File: src/rtl/stepper_controller.sv
// Sequencing FSM for the stepper-motor ASIP datapath: fetch/execute, delay-paced pauses and moves.
// Optional half-step moves (movrhs) are built only when MOVRHS_EN is defined.
//
// state      | meaning
// -----------+--------------------------------------------------------------
// RESET      | idle after reset, all controls low
// FETCH      | instruction ROM registers the pc address
// EXEC       | decode the opcode flags and drive the datapath for one cycle
// PAUSE_WAIT | delay counter running for a pause
// MOVE_CHECK | test the remaining signed step count in temp
// STEP       | one position update, temp moved one count toward zero
// STEP2      | second position update of a half-step move (MOVRHS_EN only)
// STEP_WAIT  | delay counter running between steps
// ABS_WAIT   | delay counter running after an absolute move
module stepper_controller (
  input  logic       clk,
  input  logic       reset,
  input  logic       br,
  input  logic       brz,
  input  logic       addi,
  input  logic       subi,
  input  logic       sr0,
  input  logic       srh0,
  input  logic       clr,
  input  logic       mov,
  input  logic       mova,
  input  logic       movr,
  input  logic       movrhs,
  input  logic       pause,
  input  logic       delay_done,
  input  logic       temp_is_positive,
  input  logic       temp_is_negative,
  input  logic       temp_is_zero,
  input  logic       register0_is_zero,
  output logic       write_reg_file,
  output logic       result_mux_select,
  output logic [1:0] op1_mux_select,
  output logic [1:0] op2_mux_select,
  output logic       start_delay_counter,
  output logic       enable_delay_counter,
  output logic       commit_branch,
  output logic       increment_pc,
  output logic       alu_add_sub,
  output logic       alu_set_low,
  output logic       alu_set_high,
  output logic       load_temp,
  output logic       increment_temp,
  output logic       decrement_temp,
  output logic [1:0] select_immediate,
  output logic [1:0] select_write_address,
  output logic [3:0] state
);

  typedef enum logic [3:0] {
    S_RESET      = 4'd0,
    S_FETCH      = 4'd1,
    S_EXEC       = 4'd2,
    S_PAUSE_WAIT = 4'd3,
    S_MOVE_CHECK = 4'd4,
    S_STEP       = 4'd5,
    S_STEP2      = 4'd6,
    S_STEP_WAIT  = 4'd7,
    S_ABS_WAIT   = 4'd8
  } state_t;

  typedef enum logic [3:0] {
    OP_NOP, OP_BR, OP_BRZ, OP_PAUSE, OP_MOVA, OP_MOVR, OP_MOVRHS,
    OP_ADDI, OP_SUBI, OP_SR0, OP_SRH0, OP_CLR, OP_MOV
  } op_t;

  state_t cur;
  op_t    op;

`ifdef MOVRHS_EN
  logic half_step;
  logic step_neg;
`endif

  assign state             = cur;
  assign result_mux_select = 1'b0;

  // Priority encode the decoded-instruction flags; several may be set at once.
  always_comb begin
    op = OP_NOP;
    if (br)            op = OP_BR;
    else if (brz)      op = OP_BRZ;
    else if (pause)    op = OP_PAUSE;
    else if (mova)     op = OP_MOVA;
    else if (movr)     op = OP_MOVR;
    else if (movrhs) begin
`ifdef MOVRHS_EN
      op = OP_MOVRHS;
`else
      op = OP_NOP;
`endif
    end
    else if (addi)     op = OP_ADDI;
    else if (subi)     op = OP_SUBI;
    else if (sr0)      op = OP_SR0;
    else if (srh0)     op = OP_SRH0;
    else if (clr)      op = OP_CLR;
    else if (mov)      op = OP_MOV;
  end

  always_ff @(posedge clk) begin
    if (reset) begin
      cur <= S_RESET;
`ifdef MOVRHS_EN
      half_step <= 1'b0;
      step_neg  <= 1'b0;
`endif
    end else begin
      case (cur)
        S_RESET: cur <= S_FETCH;
        S_FETCH: cur <= S_EXEC;
        S_EXEC: begin
          case (op)
            OP_PAUSE: cur <= S_PAUSE_WAIT;
            OP_MOVA:  cur <= S_ABS_WAIT;
            OP_MOVR: begin
              cur <= S_MOVE_CHECK;
`ifdef MOVRHS_EN
              half_step <= 1'b0;
`endif
            end
`ifdef MOVRHS_EN
            OP_MOVRHS: begin
              cur       <= S_MOVE_CHECK;
              half_step <= 1'b1;
            end
`endif
            default:  cur <= S_FETCH;
          endcase
        end
        S_PAUSE_WAIT, S_ABS_WAIT: if (delay_done) cur <= S_FETCH;
        S_MOVE_CHECK: cur <= temp_is_zero ? S_FETCH : S_STEP;
        S_STEP: begin
`ifdef MOVRHS_EN
          // temp may reach zero in this cycle, so STEP2 reuses the direction seen here
          step_neg <= temp_is_negative;
          cur      <= half_step ? S_STEP2 : S_STEP_WAIT;
`else
          cur <= S_STEP_WAIT;
`endif
        end
`ifdef MOVRHS_EN
        S_STEP2: cur <= S_STEP_WAIT;
`endif
        S_STEP_WAIT: if (delay_done) cur <= S_MOVE_CHECK;
        default: cur <= S_RESET;
      endcase
    end
  end

  always_comb begin
    write_reg_file       = 1'b0;
    op1_mux_select       = 2'd0;
    op2_mux_select       = 2'd0;
    start_delay_counter  = 1'b0;
    enable_delay_counter = 1'b0;
    commit_branch        = 1'b0;
    increment_pc         = 1'b0;
    alu_add_sub          = 1'b0;
    alu_set_low          = 1'b0;
    alu_set_high         = 1'b0;
    load_temp            = 1'b0;
    increment_temp       = 1'b0;
    decrement_temp       = 1'b0;
    select_immediate     = 2'd0;
    select_write_address = 2'd0;
    case (cur)
      S_EXEC: begin
        case (op)
          OP_BR: begin
            op2_mux_select = 2'd1;
            commit_branch  = 1'b1;
          end
          OP_BRZ: begin
            if (register0_is_zero) begin
              op2_mux_select = 2'd1;
              commit_branch  = 1'b1;
            end else begin
              increment_pc = 1'b1;
            end
          end
          OP_PAUSE: start_delay_counter = 1'b1;
          OP_MOVA: begin
            op1_mux_select       = 2'd1;
            op2_mux_select       = 2'd1;
            write_reg_file       = 1'b1;
            select_write_address = 2'd2;
            start_delay_counter  = 1'b1;
          end
          OP_MOVR, OP_MOVRHS: load_temp = 1'b1;
          OP_ADDI, OP_SUBI: begin
            op1_mux_select   = 2'd1;
            op2_mux_select   = 2'd1;
            select_immediate = 2'd1;
            alu_add_sub      = (op == OP_SUBI);
            write_reg_file   = 1'b1;
            increment_pc     = 1'b1;
          end
          OP_SR0, OP_SRH0: begin
            op1_mux_select       = 2'd2;
            op2_mux_select       = 2'd1;
            select_immediate     = 2'd2;
            alu_set_low          = (op == OP_SR0);
            alu_set_high         = (op == OP_SRH0);
            write_reg_file       = 1'b1;
            select_write_address = 2'd3;
            increment_pc         = 1'b1;
          end
          OP_CLR: begin
            op2_mux_select   = 2'd1;
            select_immediate = 2'd3;
            alu_set_low      = 1'b1;
            alu_set_high     = 1'b1;
            write_reg_file   = 1'b1;
            increment_pc     = 1'b1;
          end
          OP_MOV: begin
            op1_mux_select = 2'd1;
            alu_set_low    = 1'b1;
            alu_set_high   = 1'b1;
            write_reg_file = 1'b1;
            increment_pc   = 1'b1;
          end
          default: increment_pc = 1'b1;
        endcase
      end
      S_PAUSE_WAIT, S_ABS_WAIT: begin
        enable_delay_counter = 1'b1;
        increment_pc         = delay_done;
      end
      S_MOVE_CHECK: increment_pc = temp_is_zero;
      S_STEP: begin
        op1_mux_select       = 2'd3;
        op2_mux_select       = 2'd1;
        select_immediate     = 2'd3;
        alu_add_sub          = temp_is_negative;
        write_reg_file       = 1'b1;
        select_write_address = 2'd2;
        decrement_temp       = temp_is_positive;
        increment_temp       = temp_is_negative;
`ifdef MOVRHS_EN
        start_delay_counter  = ~half_step;
`else
        start_delay_counter  = 1'b1;
`endif
      end
`ifdef MOVRHS_EN
      S_STEP2: begin
        op1_mux_select       = 2'd3;
        op2_mux_select       = 2'd1;
        select_immediate     = 2'd3;
        alu_add_sub          = step_neg;
        write_reg_file       = 1'b1;
        select_write_address = 2'd2;
        start_delay_counter  = 1'b1;
      end
`endif
      S_STEP_WAIT: enable_delay_counter = 1'b1;
      default: ;
    endcase
  end

endmodule

File: config.mk
export PLATFORM = asap7
export DESIGN_NAME = stepper_controller
export DESIGN_NICKNAME = d
export VERILOG_FILES = /design/src/rtl/stepper_controller.sv
export SDC_FILE = /design/constraint.sdc
export NUM_CORES = 1
export LEC_CHECK = 0
export BUFFER_PORTS_ARGS = -buffer_cell BUFx4_ASAP7_75t_R
export CAP_MARGIN = 20
export CORE_UTILIZATION = 42
export CORNER = BC
export CTS_CLUSTER_DIAMETER = 50
export DETAILED_ROUTE_END_ITERATION = 16
export HOLD_SLACK_MARGIN = 10.0
export PLACE_DENSITY = 0.73
export RECOVER_POWER = 100
export SYNTH_ARGS = -nofsm -noshare
export SYNTH_HDL_FRONTEND = slang
export SYNTH_SLANG_ARGS = --single-unit
File: constraint.sdc
# times in ps, capacitances in fF
create_clock -name clk -period 245 [get_ports clk]
set_input_delay 61.25 -clock clk [delete_from_list [all_inputs] [get_ports clk]]
set_output_delay 61.25 -clock clk [all_outputs]
set_load 0.5 [all_outputs]
==> impl_metrics.py, run 1 <==
metrics = {
    "run_status": {
        "status": "complete, but fails checks",
        "violations": "negative setup slack",
    },
    "detailed_routing": {
        "wl_per_cell_um": 1.608,
        "drt_wl_total_um": 357,
        "dr.pass1.iters": 2,
        "drcViolationCount": 0,
        "drtAntennaViolNets": 0,
        "drt_iter0_markers": 25,
        "viasPerCell": 6.081,
        "via_count": 1350,
    },
    "timing": {
        "skew_ps": 0.9821,
        "slew_headroom": 0.8922,
        "worst_slack_ps": -30.36,
        "hold_slack_ps": 63.74,
        "tightest_slew_ps": 34.48,
        "setup_violations": 15,
        "fin_setup_tns_ps": -276.4,
        "slew_violations": 0,
        "clock.fmax_mhz": 3632,
        "period_minus_slack_ps": 275.4,
        "period_share": 1.124,
        "rsz0062_at_grt": "true",
        "finalHoldViolations": 0,
    },
    "clock_tree": {
        "ctsHoldBuffers": 0,
        "cts_sinks": 4,
        "cts_inserted_buffers": 3,
        "cts-htree-levels": 1,
        "cts_tree": "done",
        "clk_pin_slew_worst_paths_ps": 7,
        "ctsLongestPathBuffers": 2,
        "clk_latency_ps": 25,
        "cts-root-buf": "BUFx2",
    },
    "floorplanning": {
        "die_w_um": 7.133,
        "core-area_um2": 24.67,
        "boundaryPins": 43,
        "start_util": 0.4486,
        "rows": 18,
        "die_h_um": 7.133,
        "die_area_um2": 50.88,
    },
    "cells_and_area": {
        "drive_gt1_frac": 0.6452,
        "diodes": 0,
        "final_nets": 207,
        "fill_cells": 115,
        "area_growth_pct": 89.73,
        "largest_reg_flops": 4,
    },
    "pwr": {
        "pwr_density_cell_nw_per_um2": 6542,
        "clkPwrFrac": 0.188,
        "swShare": 0.3304,
        "pwr-share-comb": 0.604,
        "ir_drop_uv": 2500,
        "p_int_w": 0.00009195,
        "switchingPower_w": 0.00004539,
        "p_leak_nw": 16.89,
        "seqPwrFrac": 0.208,
    },
    "critical_path": {
        "cp_num_buf_inv": 2,
        "crit_arrival_ps": 214,
        "timing.critical_path.cells": "BUFx6f > OR3x1 > AND3x4 > OR3x1 > OR3x1 > AND3x2 > OR3x1 > BUFx4f",
        "criticalPathCategory": "input port to primary output",
        "critPathTopFamily": "simple AND/OR/NAND/NOR gates",
        "worstPathMaxFanout": 4,
        "slowest_stage": "OR3x1",
        "cp-end-kind": "primary output",
        "worstPathRequired_ps": 184,
        "max_stage_delay_ps": 24,
        "crit_path_frequent_cell": "OR3x1",
        "critPathLaunchType": "input port",
    },
    "global_route": {
        "grt_max_degree": 7,
        "grt_use_total": 0.08805,
        "grt_pass1_vias": 1335,
        "grt_pass1_wl_um": 578,
        "grt.overflow.total": 0,
    },
    "logic_synthesis": {
        "synth_top_area_frac": 0.1054,
        "ys_seq_area_frac": 0.1054,
        "async_reset_ff_frac": 0,
        "synthCells": 115,
        "synth.area.top_cells": "DFFHQNx1 (11%), AO21x1 (10%), AND2x2 (9.5%), AOI21x1 (7.4%), OA211x2 (7.4%)",
        "yosys_warnings": 1,
        "avgSynthCellArea_um2": 0.09623,
        "ys_ff_latch": 4,
        "synth_area_leader_cell": "DFFHQNx1",
        "synth_area_um2": 11.07,
        "synthDistinctLibCells": 25,
        "synthTopCellsByCount": "INVx1 (16), AO21x1 (13), AND2x2 (12)",
        "synth_flop_cell": "DFFHQNx1",
        "yosysMostFrequentCell": "INVx1",
    },
    "place": {
        "io_buffer_count": 40,
        "post-dp-hpwl_um": 283.2,
        "gp_congestion": 0.4885,
    },
    "job": {
        "maxCapViolCount": 0,
    },
    "min_path": {
        "min_path_type": "input port to register",
    },
}
==> metrics by stage <==
stage | instance area [µm²] | utilization | std cells | power (W) | setup WS [ps]
global placement | 18.34 | 0.7435 | 215 | 0.0001002 | -35.93
global route | 21.00 | 0.8511 | 222 | 0.0001411 | -33.09
detailed placement | 18.34 | 0.7435 | 215 | 0.0001006 | -37.63
floorplan | 11.11 | - | 116 | 0.00006690 | 1.344
finish | 21.00 | 0.8511 | 222 | 0.0001374 | -30.36
CTS | 20.53 | 0.8322 | 220 | 0.0001349 | -29.58
==> worst register-to-register path: cells and delay by family, from the launching register on <==
| kind | cells | stage delay [ps] |
|---|---|---|
| and+or+nand+nor | 3 | 73 |
| DFF | 1 | 41 |
| buffers and inverters | 2 | 30 |
| AOI/OAI and AO/OA | 1 | 16 |
==> power groups by stage <==
stage          clock [W]  sequential [W]  combinational, W
2_1_floorplan          0       0.0000295         0.0000374
3_3_place_gp           0       0.0000290         0.0000712
3_5_place_dp           0       0.0000291         0.0000716
4_1_cts        0.0000259       0.0000286         0.0000804
5_1_grt        0.0000269       0.0000287         0.0000855
6_report       0.0000258       0.0000286         0.0000830
==> cell families after synthesis <==
family / Yosys count / synth area share
simple gates: 48 / 0.4058
compound gates: 40 / 0.3808
flops: 4 / 0.1054
other cells: 1 / 0.003953
buf+inv: 22 / 0.1041
==> timing repair <==
action,CTS,global route
hold endpoints to repair,0,0
pin swaps,27,14
endpoints found under the setup margin,15,15
setup buffers,2,2
resized for setup,55,6
==> routing by layer <==
layer / wire length (µm) / track usage
M3: 185 / 0.1937
M4: 32 / 0.02647
M7: 0 / 0
M6: 0 / 0
M5: 15 / 0.03297
M2: 124 / 0.1711
==> worst paths after layout <==
path	start	end	slack, ps	cells after the start
setup / recovery	movrhs	select_write_address[1]	-30	8
hold / removal	reset	state[3]$_SDFFE_PP0P_	64	3
setup reg to reg	state[1]$_SDFFE_PP0P_	state[2]$_SDFFE_PP0P_	74	6
hold reg to reg	state[1]$_SDFFE_PP0P_	state[2]$_SDFFE_PP0P_	73	4
==> cell type report <==
cell class                      count  area (µm²)  area share
Sequential cell                     4       1.166     0.05556
Timing Repair Buffer               71       8.019      0.3819
Tap cell                           36       1.050     0.05000
Multi-Input combinational cell     88       9.564      0.4556
Tie cell                            2     0.08748    0.004167
Inverter                           18      0.8894     0.04236
Clock buffer                        3      0.2187     0.01042
==> placed cells by master, fill, tap and decap left out, types with 3 or more instances in the layout <==
| cell | Yosys | routed |
|---|---|---|
| AND2x2 | 12 | 10 |
| AND3x1 | 5 | 4 |
| AO21x1 | 13 | 11 |
| AOI21x1 | 7 | 7 |
| BUFx12f | 0 | 3 |
| BUFx2 | 2 | 7 |
| BUFx3 | 2 | 24 |
| BUFx4 | 0 | 16 |
| BUFx4f | 0 | 10 |
| BUFx6f | 0 | 14 |
| DFFHQNx1 | 4 | 4 |
| INVx1 | 16 | 15 |
| NOR2x1 | 6 | 5 |
| OA211x2 | 7 | 7 |
| OA21x2 | 7 | 7 |
| OAI21x1 | 5 | 5 |
| OR2x2 | 4 | 4 |
| OR3x1 | 9 | 8 |
No activity file was read; power rests on OpenSTA's default activity.
==> inputs of run 2 (changes only) <==
--- a/config.mk
+++ b/config.mk
@@ -5,9 +5,11 @@
 export SDC_FILE = /design/constraint.sdc
 export NUM_CORES = 1
 export LEC_CHECK = 0
+export ABC_AREA = 1
 export BUFFER_PORTS_ARGS = -buffer_cell BUFx4_ASAP7_75t_R
 export CAP_MARGIN = 20
-export CORE_UTILIZATION = 42
+export CORE_MARGIN = 1
+export CORE_UTILIZATION = 45
 export CORNER = BC
 export CTS_CLUSTER_DIAMETER = 50
 export DETAILED_ROUTE_END_ITERATION = 16
@@ -17,3 +19,4 @@
 export SYNTH_ARGS = -nofsm -noshare
 export SYNTH_HDL_FRONTEND = slang
 export SYNTH_SLANG_ARGS = --single-unit
+export TNS_END_PERCENT = 50
==> impl_metrics.py, run 2 <==
metrics = {
    "logic_synthesis": {
        "synth-simple-area-share": 0.4810,
        "synth_area_leader_cell": "AOI21x1",
        "synth_xor_area_frac": 0,
        "avgSynthCellArea_um2": 0.1031,
        "synth_area_um2": 14.94,
        "synthTopCellsByCount": "AOI21x1 (20), INVx1 (20), NOR2x1 (13)",
        "async_reset_ff_frac": 0,
        "ys_ff_latch": 4,
        "ys_seq_area_frac": 0.07805,
        "synth_flop_cell": "DFFHQNx1",
        "synth_comb_area_leader": "simple AND/OR/NAND/NOR gates",
        "synth-compound-area-share": 0.2995,
        "synth_top_area_frac": 0.1561,
        "synthAdderAreaFrac": 0,
        "yosys_warnings": 1,
        "synthCells": 145,
        "synth.area.top_cells": "AOI21x1 (16%), NOR2x2 (9.8%), DFFHQNx1 (7.8%), NOR2x1 (7.6%), NAND2x2 (6.8%)",
        "synthDistinctLibCells": 26,
    },
    "critical_path": {
        "slowest_stage": "NAND2x1",
        "cp-end-kind": "primary output",
        "max_stage_delay_ps": 17,
        "timing.critical_path.cells": "BUFx12f > NOR2x2 > INVx2 > AO21x1 > AOI21x1 > NOR2x2 > INVx3 > NOR2x2 > AOI21x1 > NAND2x1 > NOR2x1 > AOI21x1 > BUFx4f",
        "critPathTopFamily": "simple AND/OR/NAND/NOR gates",
        "crit_arrival_ps": 222,
        "cp_num_buf_inv": 4,
        "worstPathRequired_ps": 184,
        "criticalPathCategory": "input port to primary output",
        "critPathLaunchType": "input port",
        "worstPathMaxFanout": 4,
    },
    "timing": {
        "worst_slack_ps": -37.75,
        "setup_violations": 15,
        "skew_ps": 1.224,
        "slew_violations": 0,
        "period_minus_slack_ps": 282.8,
        "tightest_slew_ps": 50.67,
        "rsz0062_at_grt": "true",
        "period_share": 1.154,
        "slew_headroom": 0.8417,
        "clock.fmax_mhz": 3537,
        "finalHoldViolations": 0,
    },
    "clock_tree": {
        "ctsLongestPathBuffers": 2,
        "cts_tree": "done",
        "cts_inserted_buffers": 3,
        "cts-root-buf": "BUFx2",
        "clk_pin_slew_worst_paths_ps": 8,
        "cts_sinks": 4,
        "clk_latency_ps": 26,
        "cts-htree-levels": 1,
    },
    "global_route": {
        "m4_usage": 0.02591,
        "use_m3": 0.1654,
        "grt_max_degree": 8,
        "grt_pass1_wl_um": 575,
        "grt_use_total": 0.07231,
        "grt.overflow.total": 0,
        "use_m2": 0.1374,
        "grt_pass1_vias": 1410,
        "busiest_layer": "M3",
    },
    "cells_and_area": {
        "diodes": 0,
        "utilization": 0.7219,
        "area_growth_pct": 56.79,
        "fin_cells": 255,
        "drive_gt1_frac": 0.5681,
        "layout_commonest_cell": "BUFx3",
        "mostFrequentLayoutCells": "BUFx3 (25), BUFx4 (24), AOI21x1 (20), INVx1 (18)",
        "final_nets": 234,
        "largest_reg_flops": 4,
    },
    "min_path": {
        "min_path_type": "input port to register",
    },
    "detailed_routing": {
        "wl_m2_um": 105,
        "m3WireLength_um": 169,
        "viasPerCell": 5.294,
        "dr.pass1.iters": 2,
        "drt_wl_total_um": 320,
        "drtAntennaViolNets": 0,
        "drcViolationCount": 0,
        "drt_iter0_markers": 9,
        "wl_per_cell_um": 1.255,
        "dr_wl_m4_um": 29,
        "via_count": 1350,
    },
    "pwr": {
        "ir_drop_uv": 5561,
        "total_power_w": 0.0001594,
        "pwr_density_cell_nw_per_um2": 6805,
        "p_leak_nw": 17.51,
    },
    "floorplanning": {
        "die_area_um2": 60.25,
        "die_h_um": 7.762,
        "core-area_um2": 32.46,
        "rows": 21,
        "die_w_um": 7.762,
        "boundaryPins": 43,
        "start_util": 0.4605,
    },
    "run_status": {
        "status": "complete, but fails checks",
        "violations": "negative setup slack",
    },
    "place": {
        "dp_cells": 250,
        "io_buffer_count": 40,
        "gp_congestion": 0.4971,
        "post-dp-hpwl_um": 300.6,
    },
    "job": {
        "maxCapViolCount": 0,
    },
}
## run 2: changes by cell type after synthesis, sizes merged, moves of 7 or more
cell	before	now
NOR2	6	23
INV	18	32
NAND2	3	17
AOI21	7	20
AO21	13	5
OR3	9	1
OA211	7	0
## run 2: worst min-delay path: cells and delay by family
family                 cells  cell delay [ps]
buffers and inverters      2               22
AO/OA/AOI/OAI              1               12
## run 2: cell families (layout without fill, tap and decap cells)
group	after synthesis	count (layout)
buffers and inverters	37	104
AO/OA/AOI/OAI	40	40
flip-flops	4	4
other	1	2
AND/OR/NAND/NOR	63	63
## run 2: timing repair
action                                  in CTS  in global routing
endpoints found under the setup margin      15                 15
hold buffers                                 0                  0
setup buffers                                2                  0
pin swaps                                   30                  8
resized for setup                           26                  0
## run 2: final cells by class
cell class	instances	area, µm²
sequential	4	1.166
fill	196	9.025
inverter	32	1.677
multi-input combinational	103	11.72
tap	42	1.225
tie	2	0.08748
timing repair buffer	69	7.334
clock buffer	3	0.2187
## run 2: final timing paths
| kind | start | endpoint | slack [ps] | depth (start not counted) |
|---|---|---|---|---|
| hold / removal | reset | state[2]$_SDFFE_PP0P_ | 59 | 3 |
| setup / recovery | srh0 | write_reg_file | -38 | 13 |
| setup reg to reg | state[3]$_SDFFE_PP0P_ | state[1]$_SDFFE_PP0P_ | 59 | 7 |
| hold reg to reg | state[0]$_SDFFE_PP0P_ | state[3]$_SDFFE_PP0P_ | 60 | 2 |
## run 2: power by group
part            total, W  internal (W)  switching (W)  leakage (nW)
Sequential     0.0000322     0.0000288     0.00000345         0.649
Clock          0.0000264     0.0000161      0.0000103         0.130
Combinational   0.000101     0.0000508      0.0000500          16.7
Total           0.000159     0.0000957      0.0000638          17.5
## run 2: stage by stage
step                cell area, µm²  setup slack (ps)  hold slack, ps  setup TNS [ps]
global route                 23.43            -44.13           58.54          -606.6
detailed placement           22.34            -51.33           60.48          -658.9
CTS                          23.46            -37.19           58.01          -492.3
finish                       23.43            -37.75           58.56          -503.3
global placement             22.34            -46.11           60.88          -606.8
floorplan                    15.05            -4.405           58.39          -24.86
## run 2: per-layer routing
layer  vias up  part of all wire
M6           0                 0
M2         684              0.33
M1         590                 -
M4          18             0.091
M3          58              0.53
M5           0             0.047
M7           -                 0
==> inputs of run 3 (changes only) <==
--- a/config.mk
+++ b/config.mk
@@ -5,11 +5,11 @@
 export SDC_FILE = /design/constraint.sdc
 export NUM_CORES = 1
 export LEC_CHECK = 0
-export ABC_AREA = 1
+export ABC_AREA = 0
 export BUFFER_PORTS_ARGS = -buffer_cell BUFx4_ASAP7_75t_R
 export CAP_MARGIN = 20
 export CORE_MARGIN = 1
-export CORE_UTILIZATION = 45
+export CORE_UTILIZATION = 42
 export CORNER = BC
 export CTS_CLUSTER_DIAMETER = 50
 export DETAILED_ROUTE_END_ITERATION = 16
==> impl_metrics.py, run 3 (synthesis results as in run 1) <==
metrics = {
    "clock_tree": {
        "cts-root-buf": "BUFx2",
        "cts-htree-levels": 1,
        "ctsLongestPathBuffers": 2,
        "cts_sinks": 4,
        "cts_tree": "done",
        "cts_inserted_buffers": 3,
        "ctsHoldBuffers": 0,
        "clk_pin_slew_worst_paths_ps": 7,
        "clk_latency_ps": 25,
    },
    "floorplanning": {
        "start_util": 0.4486,
        "boundaryPins": 43,
        "die_w_um": 7.133,
        "core-area_um2": 24.67,
        "die_area_um2": 50.88,
        "die_h_um": 7.133,
        "rows": 18,
    },
    "cells_and_area": {
        "largest_reg_flops": 4,
        "final_cell_area_um2": 20.44,
        "drive_gt1_frac": 0.6359,
        "diodes": 0,
        "area_growth_pct": 84.72,
        "layout_commonest_cell": "BUFx3",
        "utilization": 0.8286,
        "mostFrequentLayoutCells": "BUFx3 (22), BUFx4 (16), INVx1 (15), BUFx6f (12), BUFx4f (12)",
        "final_nets": 205,
    },
    "detailed_routing": {
        "drt_wl_total_um": 339,
        "drtAntennaViolNets": 0,
        "via_count": 1331,
        "dr.pass1.iters": 2,
        "wl_per_cell_um": 1.541,
        "drcViolationCount": 0,
        "viasPerCell": 6.050,
        "drt_iter0_markers": 15,
    },
    "run_status": {
        "status": "complete, but fails checks",
        "violations": "negative setup slack",
    },
    "min_path": {
        "min_path_cells": 3,
        "holdPathEnd": "state[3]$_SDFFE_PP0P_",
        "min_from": "reset",
        "min_path_type": "input port to register",
    },
    "timing": {
        "skew_ps": 1.012,
        "slew_violations": 0,
        "slew_headroom": 0.8925,
        "finalHoldViolations": 0,
        "worst_slack_ps": -29.59,
        "rsz0062_at_grt": "true",
        "setup_violations": 15,
        "clock.fmax_mhz": 3642,
        "period_minus_slack_ps": 274.6,
        "period_share": 1.121,
        "tightest_slew_ps": 34.41,
    },
    "critical_path": {
        "worstPathRequired_ps": 184,
        "critPathLaunchType": "input port",
        "r2r_end": "state[2]$_SDFFE_PP0P_",
        "crit_path_frequent_cell": "OR3x1",
        "reg2reg_depth": 6,
        "crit_arrival_ps": 213,
        "worstPathMaxFanout": 4,
        "max_stage_delay_ps": 24,
        "criticalPathCategory": "input port to primary output",
        "timing.critical_path.cells": "BUFx6f > OR3x1 > AND3x4 > OR3x1 > OR3x1 > AND3x2 > OR3x1 > BUFx4f",
        "r2r_start": "state[1]$_SDFFE_PP0P_",
        "cp-end-kind": "primary output",
        "slowest_stage": "OR3x1",
        "reg2reg_slack_ps": 73,
    },
    "place": {
        "gp_congestion": 0.4885,
        "io_buffer_count": 40,
        "post-dp-hpwl_um": 283.2,
        "place_area_um2": 18.34,
    },
    "global_route": {
        "grt.overflow.total": 0,
        "grt_use_total": 0.08574,
        "m4_usage": 0.02316,
        "use_m2": 0.1681,
        "use_m3": 0.1912,
        "busiest_layer": "M3",
        "grt_pass1_wl_um": 565,
        "grt_pass1_vias": 1304,
        "grt_max_degree": 7,
    },
    "pwr": {
        "total_power_w": 0.0001345,
        "p_int_w": 0.00009002,
        "switchingPower_w": 0.00004442,
        "seqPwrFrac": 0.212,
        "ir_drop_uv": 2615,
        "pwr_density_cell_nw_per_um2": 6578,
        "clkPwrFrac": 0.191,
        "swShare": 0.3304,
        "p_leak_nw": 16.18,
        "pwr-share-comb": 0.597,
    },
    "job": {
        "maxCapViolCount": 0,
    },
}
==> run 3: how the worst max path moves through the flow <==
stage | from | to | slack (ps) | depth (start not counted)
after detailed placement | mova | select_write_address[1] | -38 | 8
after CTS | movrhs | select_write_address[1] | -30 | 8
after global routing | movrhs | select_write_address[1] | -33 | 8
after global placement | mova | select_write_address[1] | -36 | 8
final | movrhs | select_write_address[1] | -30 | 8
after floorplan | sr0 | op2_mux_select[0] | 1 | 6
==> run 3: metrics by stage <==
stage	setup TNS (ps)	hold slack (ps)	cells	setup slack, ps
floorplan	0	67.96	116	1.344
global placement	-414.7	71.85	215	-35.93
detailed placement	-428.5	72.71	215	-37.63
CTS	-272.2	62.48	219	-29.58
global route	-329.6	62.43	220	-33.04
finish	-276.0	62.30	220	-29.59
==> run 3: worst max-delay path: cells and delay by family <==
| family | cells | cell delay (ps) |
|---|---|---|
| buffers and inverters | 2 | 22 |
| AND/OR/NAND/NOR | 6 | 129 |
==> run 3: repair_timing <==
item	4_1_cts	5_1_grt
endpoints found under the setup margin	15	15
pin swaps	25	13
gates resized for setup	50	5
hold endpoints to repair	0	0
setup buffers	1	1
==> run 3: power groups by stage <==
stage               combinational [W]  sequential [W]  clock [W]
global route                0.0000827       0.0000287  0.0000269
floorplan                   0.0000374       0.0000295          0
global placement            0.0000712       0.0000290          0
finish                      0.0000802       0.0000286  0.0000257
CTS                         0.0000795       0.0000286  0.0000259
detailed placement          0.0000716       0.0000291          0
==> run 3: layer usage <==
metal | vias to the layer above | routed length (µm)
M6 | 0 | 0
M2 | 675 | 117
M4 | 23 | 33
M5 | 0 | 13
M7 | - | 0
M3 | 96 | 174
M1 | 537 | -
==> run 3: final cells by class <==
cell class / count / area, µm²
Timing Repair Buffer: 69 / 7.596
Clock buffer: 3 / 0.2187
Sequential cell: 4 / 1.166
Fill cell: 122 / 4.228
Tap cell: 36 / 1.050
Inverter: 18 / 0.8748
Multi-Input combinational cell: 88 / 9.448
Tie cell: 2 / 0.08748
